**config.mk**
```make
export PLATFORM = ihp-sg13g2
export DESIGN_NAME = alu_issue
export DESIGN_NICKNAME = d
export VERILOG_FILES = /design/src/rtl/alu_pkg.sv /design/src/rtl/alu_issue_decode.sv /design/src/rtl/alu_issue.sv
export SDC_FILE = /design/constraint.sdc
export NUM_CORES = 1
export LEC_CHECK = 0
export BUFFER_PORTS_ARGS = -buffer_cell sg13g2_buf_4
export CAP_MARGIN = 20
export CORE_ASPECT_RATIO = 1.75
export CORE_MARGIN = 22
export CORE_UTILIZATION = 40
export DETAILED_ROUTE_END_ITERATION = 10
export GPL_TIMING_DRIVEN = 0
export PLACE_DENSITY = 0.68
export SYNTH_ARGS = -nofsm -noshare
export SYNTH_HDL_FRONTEND = slang
export SYNTH_SLANG_ARGS = --single-unit
```
**constraint.sdc**
```tcl
create_clock -name clk -period 0.9 [get_ports clk]
set_input_delay 0.045 -clock clk [delete_from_list [all_inputs] [get_ports clk]]
set_output_delay 0.045 -clock clk [all_outputs]
set_load 0.005 [all_outputs]
```
**src/rtl/alu_pkg.sv**
```systemverilog
`default_nettype none
// ============================================================================
// Module   : alu_pkg
// Brief    : Opcodes, ALU control encoding and payload types for alu_issue.
// Revision : 1.0
// ============================================================================
package alu_pkg;

    localparam int C_XLEN = 16;

    // Instruction opcodes (instr[15:11])
    localparam logic [4:0] C_OPC_R_ARITH = 5'b11011;
    localparam logic [4:0] C_OPC_R_SHIFT = 5'b11010;
    localparam logic [4:0] C_OPC_SEQ     = 5'b11100;
    localparam logic [4:0] C_OPC_SLT     = 5'b11101;
    localparam logic [4:0] C_OPC_SLE     = 5'b11110;
    localparam logic [4:0] C_OPC_SCO     = 5'b11111;
    localparam logic [4:0] C_OPC_ADDI    = 5'b01000;
    localparam logic [4:0] C_OPC_SUBI    = 5'b01001;
    localparam logic [4:0] C_OPC_XORI    = 5'b01010;
    localparam logic [4:0] C_OPC_ANDNI   = 5'b01011;
    localparam logic [4:0] C_OPC_ROLI    = 5'b10100;
    localparam logic [4:0] C_OPC_SLLI    = 5'b10101;
    localparam logic [4:0] C_OPC_RORI    = 5'b10110;
    localparam logic [4:0] C_OPC_SRLI    = 5'b10111;

    // ALU opcodes
    localparam logic [3:0] C_ALU_ROL = 4'b0000;
    localparam logic [3:0] C_ALU_ROR = 4'b0001;
    localparam logic [3:0] C_ALU_SLL = 4'b0010;
    localparam logic [3:0] C_ALU_SRL = 4'b0100;
    localparam logic [3:0] C_ALU_ADD = 4'b1000;
    localparam logic [3:0] C_ALU_XOR = 4'b1010;
    localparam logic [3:0] C_ALU_AND = 4'b1011;
    localparam logic [3:0] C_ALU_SCO = 4'b1100;
    localparam logic [3:0] C_ALU_SLE = 4'b1101;
    localparam logic [3:0] C_ALU_SLT = 4'b1110;
    localparam logic [3:0] C_ALU_SEQ = 4'b1111;

    typedef struct packed {
        logic [3:0] op;
        logic       inv_a;
        logic       inv_b;
        logic       cin;
        logic       sign;
    } alu_ctl_t;

    typedef struct packed {
        alu_ctl_t          ctl;
        logic [C_XLEN-1:0] a;
        logic [C_XLEN-1:0] b;
        logic              wr_en;
        logic [2:0]        wr_reg;
        logic              illegal;
    } alu_issue_pl_t;

    // R-format funct and the low bits of the shift-immediate opcodes share this order
    function automatic logic [3:0] shift_op(input logic [1:0] sel);
        case (sel)
            2'b00:   shift_op = C_ALU_ROL;
            2'b01:   shift_op = C_ALU_SLL;
            2'b10:   shift_op = C_ALU_ROR;
            default: shift_op = C_ALU_SRL;
        endcase
    endfunction

endpackage
`default_nettype wire

```
**src/rtl/alu_issue_decode.sv**
```systemverilog
`default_nettype none
// ============================================================================
// Module   : alu_issue_decode
// Brief    : Combinational decode of an ALU-class instruction into the ALU
//            control word, operands and writeback info.
// Revision : 1.0
// ============================================================================
module alu_issue_decode
    import alu_pkg::*;
(
    input  logic [15:0] instr,
    input  logic [15:0] rs_data,
    input  logic [15:0] rt_data,
    output alu_ctl_t    ctl,
    output logic [15:0] a,
    output logic [15:0] b,
    output logic        wr_en,
    output logic [2:0]  wr_reg,
    output logic        illegal
);

    logic [4:0]  w_opc;
    logic [15:0] w_imm_sext;
    logic [15:0] w_imm_zext;
    logic [15:0] w_imm_shamt;

    assign w_opc       = instr[15:11];
    assign w_imm_sext  = {{11{instr[4]}}, instr[4:0]};
    assign w_imm_zext  = {11'b0, instr[4:0]};
    assign w_imm_shamt = {12'b0, instr[3:0]};

    always_comb begin
        ctl     = '0;
        ctl.op  = C_ALU_ADD;
        a       = '0;
        b       = '0;
        wr_en   = 1'b0;
        wr_reg  = 3'd0;
        illegal = 1'b0;
        case (w_opc)
            C_OPC_R_ARITH: begin
                a      = rs_data;
                b      = rt_data;
                wr_en  = 1'b1;
                wr_reg = instr[4:2];
                case (instr[1:0])
                    2'b00: ctl.sign = 1'b1;
                    2'b01: begin
                        ctl.inv_a = 1'b1;
                        ctl.cin   = 1'b1;
                        ctl.sign  = 1'b1;
                    end
                    2'b10: ctl.op = C_ALU_XOR;
                    default: begin
                        ctl.op    = C_ALU_AND;
                        ctl.inv_b = 1'b1;
                    end
                endcase
            end
            C_OPC_R_SHIFT, C_OPC_SEQ, C_OPC_SLT, C_OPC_SLE, C_OPC_SCO: begin
                a      = rs_data;
                b      = rt_data;
                wr_en  = 1'b1;
                wr_reg = instr[4:2];
                case (w_opc)
                    C_OPC_SEQ: ctl.op = C_ALU_SEQ;
                    C_OPC_SLT: ctl.op = C_ALU_SLT;
                    C_OPC_SLE: ctl.op = C_ALU_SLE;
                    C_OPC_SCO: ctl.op = C_ALU_SCO;
                    default:   ctl.op = shift_op(instr[1:0]);
                endcase
            end
            C_OPC_ADDI, C_OPC_SUBI: begin
                a         = rs_data;
                b         = w_imm_sext;
                wr_en     = 1'b1;
                wr_reg    = instr[7:5];
                ctl.sign  = 1'b1;
                ctl.inv_a = w_opc[0];
                ctl.cin   = w_opc[0];
            end
            C_OPC_XORI, C_OPC_ANDNI: begin
                a         = rs_data;
                b         = w_imm_zext;
                wr_en     = 1'b1;
                wr_reg    = instr[7:5];
                ctl.op    = w_opc[0] ? C_ALU_AND : C_ALU_XOR;
                ctl.inv_b = w_opc[0];
            end
            C_OPC_ROLI, C_OPC_SLLI, C_OPC_RORI, C_OPC_SRLI: begin
                a      = rs_data;
                b      = w_imm_shamt;
                wr_en  = 1'b1;
                wr_reg = instr[7:5];
                ctl.op = shift_op(w_opc[1:0]);
            end
            default: illegal = 1'b1;
        endcase
    end

endmodule
`default_nettype wire

```
**src/rtl/alu_issue.sv**
```systemverilog
`default_nettype none
// ============================================================================
// Module   : alu_issue
// Brief    : Execute-stage issue register: valid/ready pipeline stage holding
//            the decoded ALU control word and operands. ALU_ISSUE_SKID_EN
//            adds a one-entry skid buffer with a registered in_ready.
// Revision : 1.0
// ============================================================================
module alu_issue
    import alu_pkg::*;
#(
    parameter int WIDTH = 16
) (
    input  logic             clk,
    input  logic             rst,
    input  logic             in_valid,
    output logic             in_ready,
    input  logic [15:0]      instr,
    input  logic [WIDTH-1:0] rs_data,
    input  logic [WIDTH-1:0] rt_data,
    input  logic             flush,
    output logic             out_valid,
    input  logic             out_ready,
    output logic [3:0]       alu_op,
    output logic             alu_inv_a,
    output logic             alu_inv_b,
    output logic             alu_cin,
    output logic             alu_sign,
    output logic [WIDTH-1:0] alu_a,
    output logic [WIDTH-1:0] alu_b,
    output logic             wr_en,
    output logic [2:0]       wr_reg,
    output logic             illegal
);

    alu_issue_pl_t w_dec;
    alu_issue_pl_t r_out;
    logic          r_out_valid;
    logic          w_load;

    alu_issue_decode u_decode (
        .instr   (instr),
        .rs_data (rs_data),
        .rt_data (rt_data),
        .ctl     (w_dec.ctl),
        .a       (w_dec.a),
        .b       (w_dec.b),
        .wr_en   (w_dec.wr_en),
        .wr_reg  (w_dec.wr_reg),
        .illegal (w_dec.illegal)
    );

`ifdef ALU_ISSUE_SKID_EN
    alu_issue_pl_t r_skid;
    logic          r_skid_valid;
    logic          r_in_ready;
    logic          w_out_free;

    assign in_ready   = r_in_ready;
    assign w_load     = in_valid & r_in_ready;
    assign w_out_free = ~r_out_valid | out_ready;

    always_ff @(posedge clk) begin
        if (rst) begin
            r_out        <= '0;
            r_out_valid  <= 1'b0;
            r_skid       <= '0;
            r_skid_valid <= 1'b0;
            r_in_ready   <= 1'b1;
        end else if (flush) begin
            r_out_valid  <= 1'b0;
            r_skid_valid <= 1'b0;
            r_in_ready   <= 1'b1;
        end else if (w_out_free) begin
            // A full skid means in_ready was low, so no load can collide here
            if (r_skid_valid) begin
                r_out        <= r_skid;
                r_out_valid  <= 1'b1;
                r_skid_valid <= 1'b0;
                r_in_ready   <= 1'b1;
            end else begin
                r_out_valid <= w_load;
                if (w_load) begin
                    r_out <= w_dec;
                end
            end
        end else if (w_load) begin
            r_skid       <= w_dec;
            r_skid_valid <= 1'b1;
            r_in_ready   <= 1'b0;
        end
    end
`else
    assign in_ready = ~r_out_valid | out_ready;
    assign w_load   = in_valid & in_ready;

    always_ff @(posedge clk) begin
        if (rst) begin
            r_out       <= '0;
            r_out_valid <= 1'b0;
        end else if (flush) begin
            r_out_valid <= 1'b0;
        end else if (w_load) begin
            r_out       <= w_dec;
            r_out_valid <= 1'b1;
        end else if (out_ready) begin
            r_out_valid <= 1'b0;
        end
    end
`endif

    assign out_valid = r_out_valid;
    assign alu_op    = r_out.ctl.op;
    assign alu_inv_a = r_out.ctl.inv_a;
    assign alu_inv_b = r_out.ctl.inv_b;
    assign alu_cin   = r_out.ctl.cin;
    assign alu_sign  = r_out.ctl.sign;
    assign alu_a     = r_out.a;
    assign alu_b     = r_out.b;
    assign wr_en     = r_out.wr_en;
    assign wr_reg    = r_out.wr_reg;
    assign illegal   = r_out.illegal;

endmodule
`default_nettype wire
```
**ihp-sg13g2_excerpts/config.mk**
```make
# From ihp-sg13g2/config.mk (excerpt)
# The design's config.mk overrides what is set with ?=.
export DONT_USE_CELLS += \
sg13g2_lgcp_1 \
sg13g2_sighold \
sg13g2_slgcp_1 \
sg13g2_dfrbp_2
export MIN_ROUTING_LAYER    ?= Metal2
export MAX_ROUTING_LAYER    ?= Metal5
```
**ihp-sg13g2_excerpts/tech.lef**
```lef
# From ihp-sg13g2/lef/sg13g2_tech.lef (excerpt)
LAYER Metal1
  TYPE ROUTING ;
  DIRECTION HORIZONTAL ;
  PITCH 0.42 ;
  WIDTH 0.16 ;
END Metal1
LAYER Metal2
  TYPE ROUTING ;
  DIRECTION VERTICAL ;
  PITCH 0.48 ;
  WIDTH 0.20 ;
END Metal2
LAYER Metal3
  TYPE ROUTING ;
  DIRECTION HORIZONTAL ;
  PITCH 0.42 ;
  WIDTH 0.20 ;
END Metal3
LAYER Metal4
  TYPE ROUTING ;
  DIRECTION VERTICAL ;
  PITCH 0.48 ;
  WIDTH 0.20 ;
END Metal4
LAYER Metal5
  TYPE ROUTING ;
  DIRECTION HORIZONTAL ;
  PITCH 0.42 ;
  WIDTH 0.20 ;
END Metal5
# From ihp-sg13g2/lef/sg13g2_stdcell.lef (excerpt)
SITE CoreSite
  CLASS CORE ;
  SIZE 0.48 BY 3.78 ;
END CoreSite
```
**ihp-sg13g2_excerpts/setRC.tcl**
```tcl
# From ihp-sg13g2/setRC.tcl (excerpt)
# Resistance in kohm and capacitance in pF, per um of wire. Final timing uses extracted values instead.
set_layer_rc -layer Metal2 -resistance 2.53519E-03 -capacitance 1.69121E-04
set_layer_rc -layer Metal3 -resistance 1.54329E-03 -capacitance 1.82832E-04
set_layer_rc -layer Metal4 -resistance 6.31424E-04 -capacitance 1.66454E-04
set_layer_rc -layer Metal5 -resistance 6.84051E-04 -capacitance 8.57431E-05
set_wire_rc -signal -resistance 2.07259E-03 -capacitance 1.73072E-04
set_wire_rc -clock -resistance 2.48603E-03 -capacitance 1.44812E-04
```
**ihp-sg13g2_excerpts/cells.lib**
```liberty
/* Excerpt of the cell library that the flow read, with its values unchanged. Cells: for some kinds
   of gate, the type with the most total area after synthesis of run 1. Some cells of the worst
   setup path after synthesis of run 1 are included. Delay tables are given for some arcs of that
   path, cut to the rows and columns near its slews and loads. Where several tables fit an arc's
   edges, the slowest sets its delay; tables that set no delay on this path are left out. Everything
   else is left out. */
/* ihp-sg13g2/lib/sg13g2_stdcell_typ_1p20V_25C.lib */
library (sg13g2_stdcell_typ_1p20V_25C) {
  delay_model : table_lookup;
  capacitive_load_unit (1,pf);
  leakage_power_unit : "1pW";
  time_unit : "1ns";
  voltage_unit : "1V";
  nom_temperature : 25;
  nom_voltage : 1.2;
  operating_conditions (sg13g2_stdcell_typ_1p20V_25C) {
    process : 1;
    temperature : 25;
    voltage : 1.2;
  }
  lu_table_template (TIMING_DELAY_7x7ds1) {
    variable_1 : input_net_transition;
    variable_2 : total_output_net_capacitance;
  }
  cell (sg13g2_a21oi_2) {
    area : 14.5152;
    pin (Y) {
      direction : "output";
      function : "!((A1*A2)+B1)";
      timing () {
        related_pin : "A1";
        timing_sense : negative_unate;
        timing_type : combinational;
        cell_rise (TIMING_DELAY_7x7ds1) {
          index_1 ("0.0186, 0.0966, 0.174");
          index_2 ("0.001, 0.0468, 0.078");
          values ( \
            "0.0426892, 0.17852, 0.269002", \
            "0.0672979, 0.210893, 0.301835", \
            "0.0802396, 0.238021, 0.330107" \
          );
        }
      }
    }
    pin (A1) {
      direction : "input";
      capacitance : 0.00581304;
    }
    pin (A2) {
      direction : "input";
      capacitance : 0.00608028;
    }
    pin (B1) {
      direction : "input";
      capacitance : 0.00564011;
    }
  }
  cell (sg13g2_buf_1) {
    area : 7.2576;
    pin (X) {
      direction : "output";
      function : "A";
      timing () {
        related_pin : "A";
        timing_sense : positive_unate;
        timing_type : combinational;
        cell_rise (TIMING_DELAY_7x7ds1) {
          index_1 ("0.0966, 0.174");
          index_2 ("0.0234, 0.039");
          values ( \
            "0.149228, 0.192875", \
            "0.170779, 0.214343" \
          );
        }
      }
    }
    pin (A) {
      direction : "input";
      capacitance : 0.00226339;
    }
  }
  cell (sg13g2_dfrbpq_1) {
    area : 48.9888;
    cell_leakage_power : 510.516;
    pin (Q) {
      direction : "output";
      function : "IQ";
      timing () {
        related_pin : "CLK";
        timing_sense : non_unate;
        timing_type : rising_edge;
        cell_rise (TIMING_DELAY_7x7ds1) {
          index_1 ("0.0186, 0.0966");
          index_2 ("0.001, 0.0234");
          values ( \
            "0.156312, 0.221556", \
            "0.193883, 0.259702" \
          );
        }
      }
    }
    pin (CLK) {
      direction : "input";
      capacitance : 0.00276968;
    }
    pin (D) {
      direction : "input";
      capacitance : 0.00141962;
    }
    pin (RESET_B) {
      direction : "input";
      capacitance : 0.00508666;
    }
    ff (IQ,IQN) {
      clear : "RESET_B'";
      clocked_on : "CLK";
      next_state : "D";
    }
  }
  cell (sg13g2_nand2_1) {
    area : 7.2576;
    cell_leakage_power : 81.2456;
    pin (Y) {
      direction : "output";
      function : "!(A*B)";
      timing () {
        related_pin : "B";
        timing_sense : negative_unate;
        timing_type : combinational;
        cell_fall (TIMING_DELAY_7x7ds1) {
          index_1 ("0.0966, 0.174");
          index_2 ("0.001, 0.0234");
          values ( \
            "0.0596944, 0.16506", \
            "0.0739712, 0.196359" \
          );
        }
      }
    }
    pin (A) {
      direction : "input";
      capacitance : 0.00288593;
    }
    pin (B) {
      direction : "input";
      capacitance : 0.00297812;
    }
  }
  cell (sg13g2_o21ai_1) {
    area : 9.072;
    cell_leakage_power : 126.64;
    pin (Y) {
      direction : "output";
      function : "!((A1+A2)*B1)";
      timing () {
        related_pin : "B1";
        timing_sense : negative_unate;
        timing_type : combinational;
        when : "(!A1 * A2)";
        cell_rise (TIMING_DELAY_7x7ds1) {
          index_1 ("0.0186, 0.0966");
          index_2 ("0.001, 0.0234");
          values ( \
            "0.0262113, 0.103863", \
            "0.049992, 0.147256" \
          );
        }
      }
    }
    pin (A1) {
      direction : "input";
      capacitance : 0.00337155;
    }
    pin (A2) {
      direction : "input";
      capacitance : 0.0033406;
    }
    pin (B1) {
      direction : "input";
      capacitance : 0.00320963;
    }
  }
}
```
# == Use of the excerpt's cells after synthesis of run 1 ==
# synth_cells_by_type
cell_type,count,total_area_um2
dfrbpq_1,45,2204.5
o21ai_1,45,408.2
nand2_1,34,246.8
buf_1,5,36.3
a21oi_2,2,29.0
other types (21),106,986.7
total,237,3911.5

# == Slew, load and delay along the worst setup path after synthesis of run 1 ==
# Ideal clock, no wire load.
# synth_launch
path_type,reg-to-reg
launch_clk_at_ns,0.0000
# synth_path_arcs
cell_type,arc,edges,in_slew_ns,output_load_pF,arc_delay_ns,out_arrival_ns
dfrbpq_1,CLK -> Q,rise -> rise,0.0000,0.0107,0.1756,0.1756
nand2b_2,B -> Y,rise -> fall,0.0544,0.0211,0.0859,0.2615
a21oi_2,A1 -> Y,fall -> rise,0.0791,0.0209,0.1233,0.3848
buf_1,A -> X,rise -> rise,0.1122,0.0310,0.1747,0.5595
nand2_1,B -> Y,rise -> fall,0.1346,0.0031,0.0774,0.6370
o21ai_1,B1 -> Y,fall -> rise,0.0439,0.0014,0.0355,0.6724
# synth_capture
t_arrival_ns,0.6724
t_required_ns,0.7737
setup_slack_ns,0.1012

==> results of run 1 <==
## worst max-delay path, cell delays in order (launching register included)
cell,delay [ns]
dfrbpq_2,0.19
nand2b_2,0.04
and2_2,0.13
nand3_1,0.09
buf_4,0.10
buf_8,0.08
buf_16,0.07
o21ai_1,0.08
## worst max path at each step
stage	from	to	slack, ns	cells after the start
4_1_cts	out_valid$_SDFFE_PP0P_	alu_inv_b$_SDFFE_PP0P_	-0.03	8
3_3_place_gp	out_valid$_SDFFE_PP0P_	alu_a[9]$_SDFFE_PP0P_	-0.06	5
2_1_floorplan	out_valid$_SDFFE_PP0P_	alu_a[10]$_SDFFE_PP0P_	0.10	5
5_1_grt	out_valid$_SDFFE_PP0P_	alu_a[4]$_SDFFE_PP0P_	-0.06	7
3_5_place_dp	in_valid	alu_inv_b$_SDFFE_PP0P_	-0.44	9
6_report	out_valid$_SDFFE_PP0P_	alu_a[4]$_SDFFE_PP0P_	-0.01	7
## Yosys cell counts (3+ instances only)
library cell,number
o21ai_1,45
buf_1,5
buf_8,3
nor3_1,11
nor2b_1,5
nand2_1,34
buf_4,4
a21oi_1,26
nand3_1,3
nand2b_1,3
inv_1,21
a22oi_1,8
dfrbpq_1,45
nor2_1,7
## power groups by stage
stage               Clock (mW)  Sequential, mW  Combinational, mW
CTS                      0.852            2.85              0.627
global route             0.923            2.85              0.693
finish                   0.822            2.85              0.637
detailed placement           0            2.88              0.500
floorplan                    0            2.88              0.187
global placement             0            2.88              0.480
## logic make-up after synthesis
kind of cell	share of synthesized area, %
AOI/OAI and AO/OA	20.2
buffers and inverters	7.56
DFF	56.4
other	0.186
and+or+nand+nor	15.7
## per-stage QoR
stage | total power, mW | hold slack (ns)
after floorplan | 3.06 | 0.0977
after global placement | 3.36 | 0.187
after detailed placement | 3.38 | 0.190
after CTS | 4.32 | -0.0472
after global routing | 4.47 | 0.0288
final | 4.31 | 0.0363
## final cells by class
cell class | count | area share [%]
Buffer | 13 | 3.13
Multi-Input combinational cell | 156 | 21.5
Clock inverter | 3 | 0.247
Clock buffer | 9 | 1.98
Inverter | 22 | 1.84
Timing Repair Buffer | 147 | 33.0
Sequential cell | 45 | 33.4
Tie cell | 45 | 4.94
## repair_timing
action,CTS,global route
endpoints found under the setup margin,35,39
resized for setup,29,7
hold buffers,28,2
setup buffers,11,0
gates cloned,0,0
pin swaps,6,4
endpoints found under the hold margin,31,4
## routing by layer
metal	vias up	part of all wire (%)	GRT usage, %
Metal2	940	61	20.7
Metal3	41	36	9.72
Metal4	0	2.6	0.159
Metal1	1202	-	-
Metal5	-	0	0
==> summary.txt, run 1 <==
Cells and area
  – Layout cell share with drive strength beyond 1: 31.1%
  – Fill cells: between 400 and 500
  – Commonest non-fill, non-tap cells in the layout: buf_4 (112), o21ai_1 (45), tiehi (45), dfrbpq_1 (44), nand2_1 (34)
  – Register area: roughly 0.0022 mm²
  – P&R area growth vs syn: 68.9%
  – Commonest non-fill, non-tap cell in the layout: buf_4
  – Nets: 492
  – Final Instance Area: 0.00661 mm²
  – Multi-input logic area: 0.00142 mm²
  – Non-Filler Instances: 440
  – Number of diodes: 0
  – Core Util, Final: 69.1%

STA
  – Final WS setup: -0.00984 ns
  – Fin crit period: roughly 0.91 ns
  – Fin. Hold Viols: 0
  – Setup-failing EPs final: 1
  – Worst slew margin: a little over four fifths
  – Unrepaired setup endpoints after global routing: true
  – Max-slew violations: 0
  – Maximum clock frequency: 1100 MHz
  – Setup Skew: 0.00399 ns
  – Crit share post-route: 101%
  – Worst Max-Slew Pin Slew: about 0.38 ns
  – Setup TNS: -0.00984 ns
  – Pins over their fanout limit: 0

Drt
  – Metal4 routed WL: between 200 and 300 µm
  – Drt initial violations: 73
  – Drt drc: 0
  – Wl on Metal2: 6480 µm
  – Antenna-violating nets left: 0
  – Vias post-DR: 2183
  – Vias per cell: 4.96
  – Routed WL per cell: 24.2 µm
  – Detailed Route WL: 10600 µm
  – First-pass DRT Iterations: 4
  – Routed length on Metal3: ~3900 µm

Placement
  – Post-place setup slack: -0.436 ns
  – Buffers on Ports: 95
  – Detailed Place HPWL: 8350 µm
  – Routability cong.: around 0.54
  – Cell Area, Placed: between 0.005 and 0.006 mm²
  – # placed instances: 388

Clock tree
  – Clock buffer depth: 2
  – Worst-skew pair later-pin latency: ~0.23 ns
  – CTS Buf Count: 9
  – H-tree depth: 3
  – Clock Pin Slew Worst Setup and Hold Paths: about 0.050 ns
  – Root buffer cell: buf_4
  – TritonCTS clock tree: done
  – Clock sink count: 45

Synthesis
  – Avg Inst Size Synth: between 15 and 20 µm²
  – Synth warnings: 1
  – Yosys cell types: 26
  – Synth top area share: 56.4%
  – Mapped cell area: 0.00391 mm²
  – Top cells by area, synth: dfrbpq_1 (56%), o21ai_1 (10%), nand2_1 (6.3%), a21oi_1 (6.0%), inv_1 (2.9%)
  – Post-Synthesis Cells: 237
  – Register area share after synthesis: 56.4%
  – FF+latch count, synth: 45
  – Synth area leader: dfrbpq_1
  – Synth Flop Type: dfrbpq_1

Status
  – Outcome: finished, violations left
  – Failing checks: setup timing

Critical path
  – RR Startpoint: out_valid$_SDFFE_PP0P_
  – WP data required: 1.00 ns
  – Cell count of the worst reg-to-reg path: 7
  – R2R setup slack: -0.01 ns
  – Path type of the worst setup path: reg2reg
  – Crit path DAT: 1.01 ns
  – CP Max Fanout: 8
  – CP Capture Type: flop
  – Critical path startpoint category: flop
  – Reg-to-reg endpoint: alu_a[4]$_SDFFE_PP0P_

Power and ir drop
  – Reg power frac: about two thirds
  – Maximum VDD drop: 0.00467 V
  – Clock Power Share: 19.1%
  – Fraction of power spent switching nets: 16.9%
  – NetSw: 729 µW
  – Comb pwr share: between 10% and 20%
  – Pleak: 244 nW
  – Pint: 3.58 mW
  – Pwr per Cell Area: 652 mW/mm²

Die
  – Starting Density: 40.9%
  – Num ports: 100
  – Die height: 175 µm
  – N_taps: 0
  – Core Region: 0.00956 mm²
  – Die footprint: 0.0208 mm²
  – Site Rows: 34
  – Width of the chip: 119 µm

GRT
  – Vias in the first global route: approximately 2.3k
  – Gr ovfl total: 0
  – Initial antenna violation count: 0
  – Global Route Usage Sum: ~7.3%
  – Largest net degree at the start of global routing: 9
  – First-pass GRT wire length: 16000 µm

Worst hold path
  – Hold path cells: 3
  – Hold endpoint: wr_reg[1]$_SDFFE_PP0P_
  – Hold Path Origin: instr[6]
  – Hold Path Class: in2reg

Run
  – Max-Cap Viols: 0
No activity file was read; power rests on OpenSTA's default activity.
==> run 2: changes to the inputs <==
Settings changed: CORE_MARGIN 22 to not set.
==> summary.txt, run 2 (synthesis gave the netlist of run 1 again) <==
Clock tree
  – TritonCTS clock tree: done
  – Clock sink count: 45
  – CTS Buf Count: 9
  – Clock buffer depth: 2
  – Worst-skew pair later-pin latency: 0.23 ns
  – Root buffer cell: buf_4
  – Clock Pin Slew Worst Setup and Hold Paths: 0.04 ns
  – H-tree depth: 3

Drt
  – Drt initial violations: 103
  – Routed WL per cell: between 20 and 25 µm
  – Vias per cell: 4.95
  – Vias post-DR: approximately 2.2k
  – Antenna-violating nets left: 0
  – Drt drc: 0
  – Detailed Route WL: 10200 µm
  – First-pass DRT Iterations: 4

Status
  – Failing checks: setup timing
  – Outcome: finished, violations left

Cells and area
  – Fill cells: 474
  – Commonest non-fill, non-tap cells in the layout: buf_4 (111), o21ai_1 (45), tiehi (45), dfrbpq_1 (44), nand2_1 (34)
  – Commonest non-fill, non-tap cell in the layout: buf_4
  – Number of diodes: 0
  – Final Instance Area: 0.00677 mm²
  – Nets: 495
  – P&R area growth vs syn: 73.1%
  – Layout cell share with drive strength beyond 1: 33.0%

Die
  – Width of the chip: approximately 110 µm
  – Site Rows: 34
  – N_taps: 0
  – Die footprint: 0.0182 mm²
  – Core Region: about 0.0096 mm²
  – Die height: 166 µm
  – Num ports: 100
  – Starting Density: 40.9%

Critical path
  – Path type of the worst setup path: reg2reg
  – Cell count of the worst reg-to-reg path: 7
  – CP Capture Type: flop
  – Critical path depth in cells: 7
  – Crit-path leading delay family: simple AND/OR/NAND/NOR gates
  – Crit-path slowest cell: dfrbpq_2
  – Crit path DAT: 1.03 ns
  – CP Max Fanout: 8
  – Critical path startpoint category: flop
  – CP cell instances: nand2b_2 -> and2_2 -> nand3_1 -> buf_4 -> buf_8 -> buf_16 -> o21ai_1
  – Slowest stage delay, CP: 0.19 ns
  – WP data required: 1.00 ns
  – Crit path buffers/inverters: 3

GRT
  – Largest net degree at the start of global routing: 9
  – Gr ovfl total: 0
  – Global Route Usage Sum: 7.98%
  – First-pass GRT wire length: ~16000 µm
  – Initial antenna violation count: 0
  – Vias in the first global route: 2312

Placement
  – Cell Area, Placed: ~0.0057 mm²
  – Buffers on Ports: 95
  – Routability cong.: 0.532
  – Detailed Place HPWL: between 7000 and 8000 µm

STA
  – Setup-failing EPs final: 17
  – Pins over their fanout limit: 0
  – Max-slew violations: 0
  – Setup Skew: 0.00231 ns
  – Fin. Hold Viols: 0
  – Worst Max-Slew Pin Slew: 0.367 ns
  – Unrepaired setup endpoints after global routing: true
  – Worst slew margin: about 85%
  – Maximum clock frequency: 1080 MHz
  – Final WS setup: -0.0284 ns
  – Crit share post-route: 103%
  – Fin crit period: 0.928 ns

Power and ir drop
  – Pint: around 3.6 mW
  – Maximum VDD drop: 0.00868 V
  – Reg power frac: 65.8%
  – Comb pwr share: 15.4%
  – Power consumption: 4.33 mW
  – Clock Power Share: between 10% and 20%
  – Pwr per Cell Area: 639 mW/mm²
  – Fraction of power spent switching nets: between 10% and 20%
  – Pleak: 231 nW
  – NetSw: slightly above 700 µW

Worst hold path
  – Hold Path Class: in2reg
  – Hold path cells: 3

Run
  – Max-Cap Viols: 0
[run 2: what timing repair did]
action / 4_1_cts / 5_1_grt
pin swaps: 3 / 4
setup buffers: 11 / 3
resized for setup: 31 / 17
setup endpoints to repair: 35 / 42
hold buffers: 28 / 3
hold endpoints to repair: 31 / 5
[run 2: final timing paths]
kind,slack (ns),from,end
max,-0.03,out_valid$_SDFFE_PP0P_,alu_a[9]$_SDFFE_PP0P_
min,0.04,instr[2],alu_b[2]$_SDFFE_PP0P_
max reg2reg,-0.03,out_valid$_SDFFE_PP0P_,alu_a[9]$_SDFFE_PP0P_
min reg2reg,0.29,alu_a[12]$_SDFFE_PP0P_,alu_a[12]$_SDFFE_PP0P_
[run 2: final cells by class]
cell class | count | area, µm² | share of cell area (%)
Clock inverter | 3 | 16.3 | 0.241
Tie cell | 45 | 327 | 4.82
Clock buffer | 9 | 131 | 1.93
Sequential cell | 45 | 2210 | 32.6
Buffer | 13 | 223 | 3.30
Inverter | 22 | 122 | 1.80
Multi-Input combinational cell | 156 | 1450 | 21.4
Timing Repair Buffer | 150 | 2300 | 33.9
[run 2: stage by stage]
step / instances / hold slack [ns] / setup WS [ns] / utilization (%) / setup TNS, ns
after floorplan: 281 / 0.0977 / 0.101 / - / 0
after global placement: 376 / 0.185 / -0.0782 / 58.7 / -1.05
after detailed placement: 388 / 0.188 / -0.412 / 59.6 / -11.16
after CTS: 439 / -0.0406 / -0.0415 / 69.1 / -0.548
after global routing: 443 / 0.0107 / -0.0874 / 70.8 / -1.77
final: 443 / 0.0372 / -0.0284 / 70.8 / -0.253
[run 2: power by group through the flow]
stage	sequential [mW]	clock (mW)	combinational (mW)
after global placement	2.88	0	0.477
after floorplan	2.88	0	0.187
after detailed placement	2.88	0	0.498
after global routing	2.85	0.923	0.723
final	2.85	0.812	0.666
after CTS	2.85	0.845	0.631
[run 2: worst min-delay path, delay by kind of cell]
kind	cells	cell delay [ns]
compound gates	2	0.13
buf+inv	1	0.06
[run 2: routing by layer]
metal   routed length, µm  track usage [%]  vias to the layer above
Metal5                 31                0                        -
Metal4                349            0.130                        2
Metal3               3690             10.0                       48
Metal2               6150             23.6                      937
Metal1                  -                -                     1204
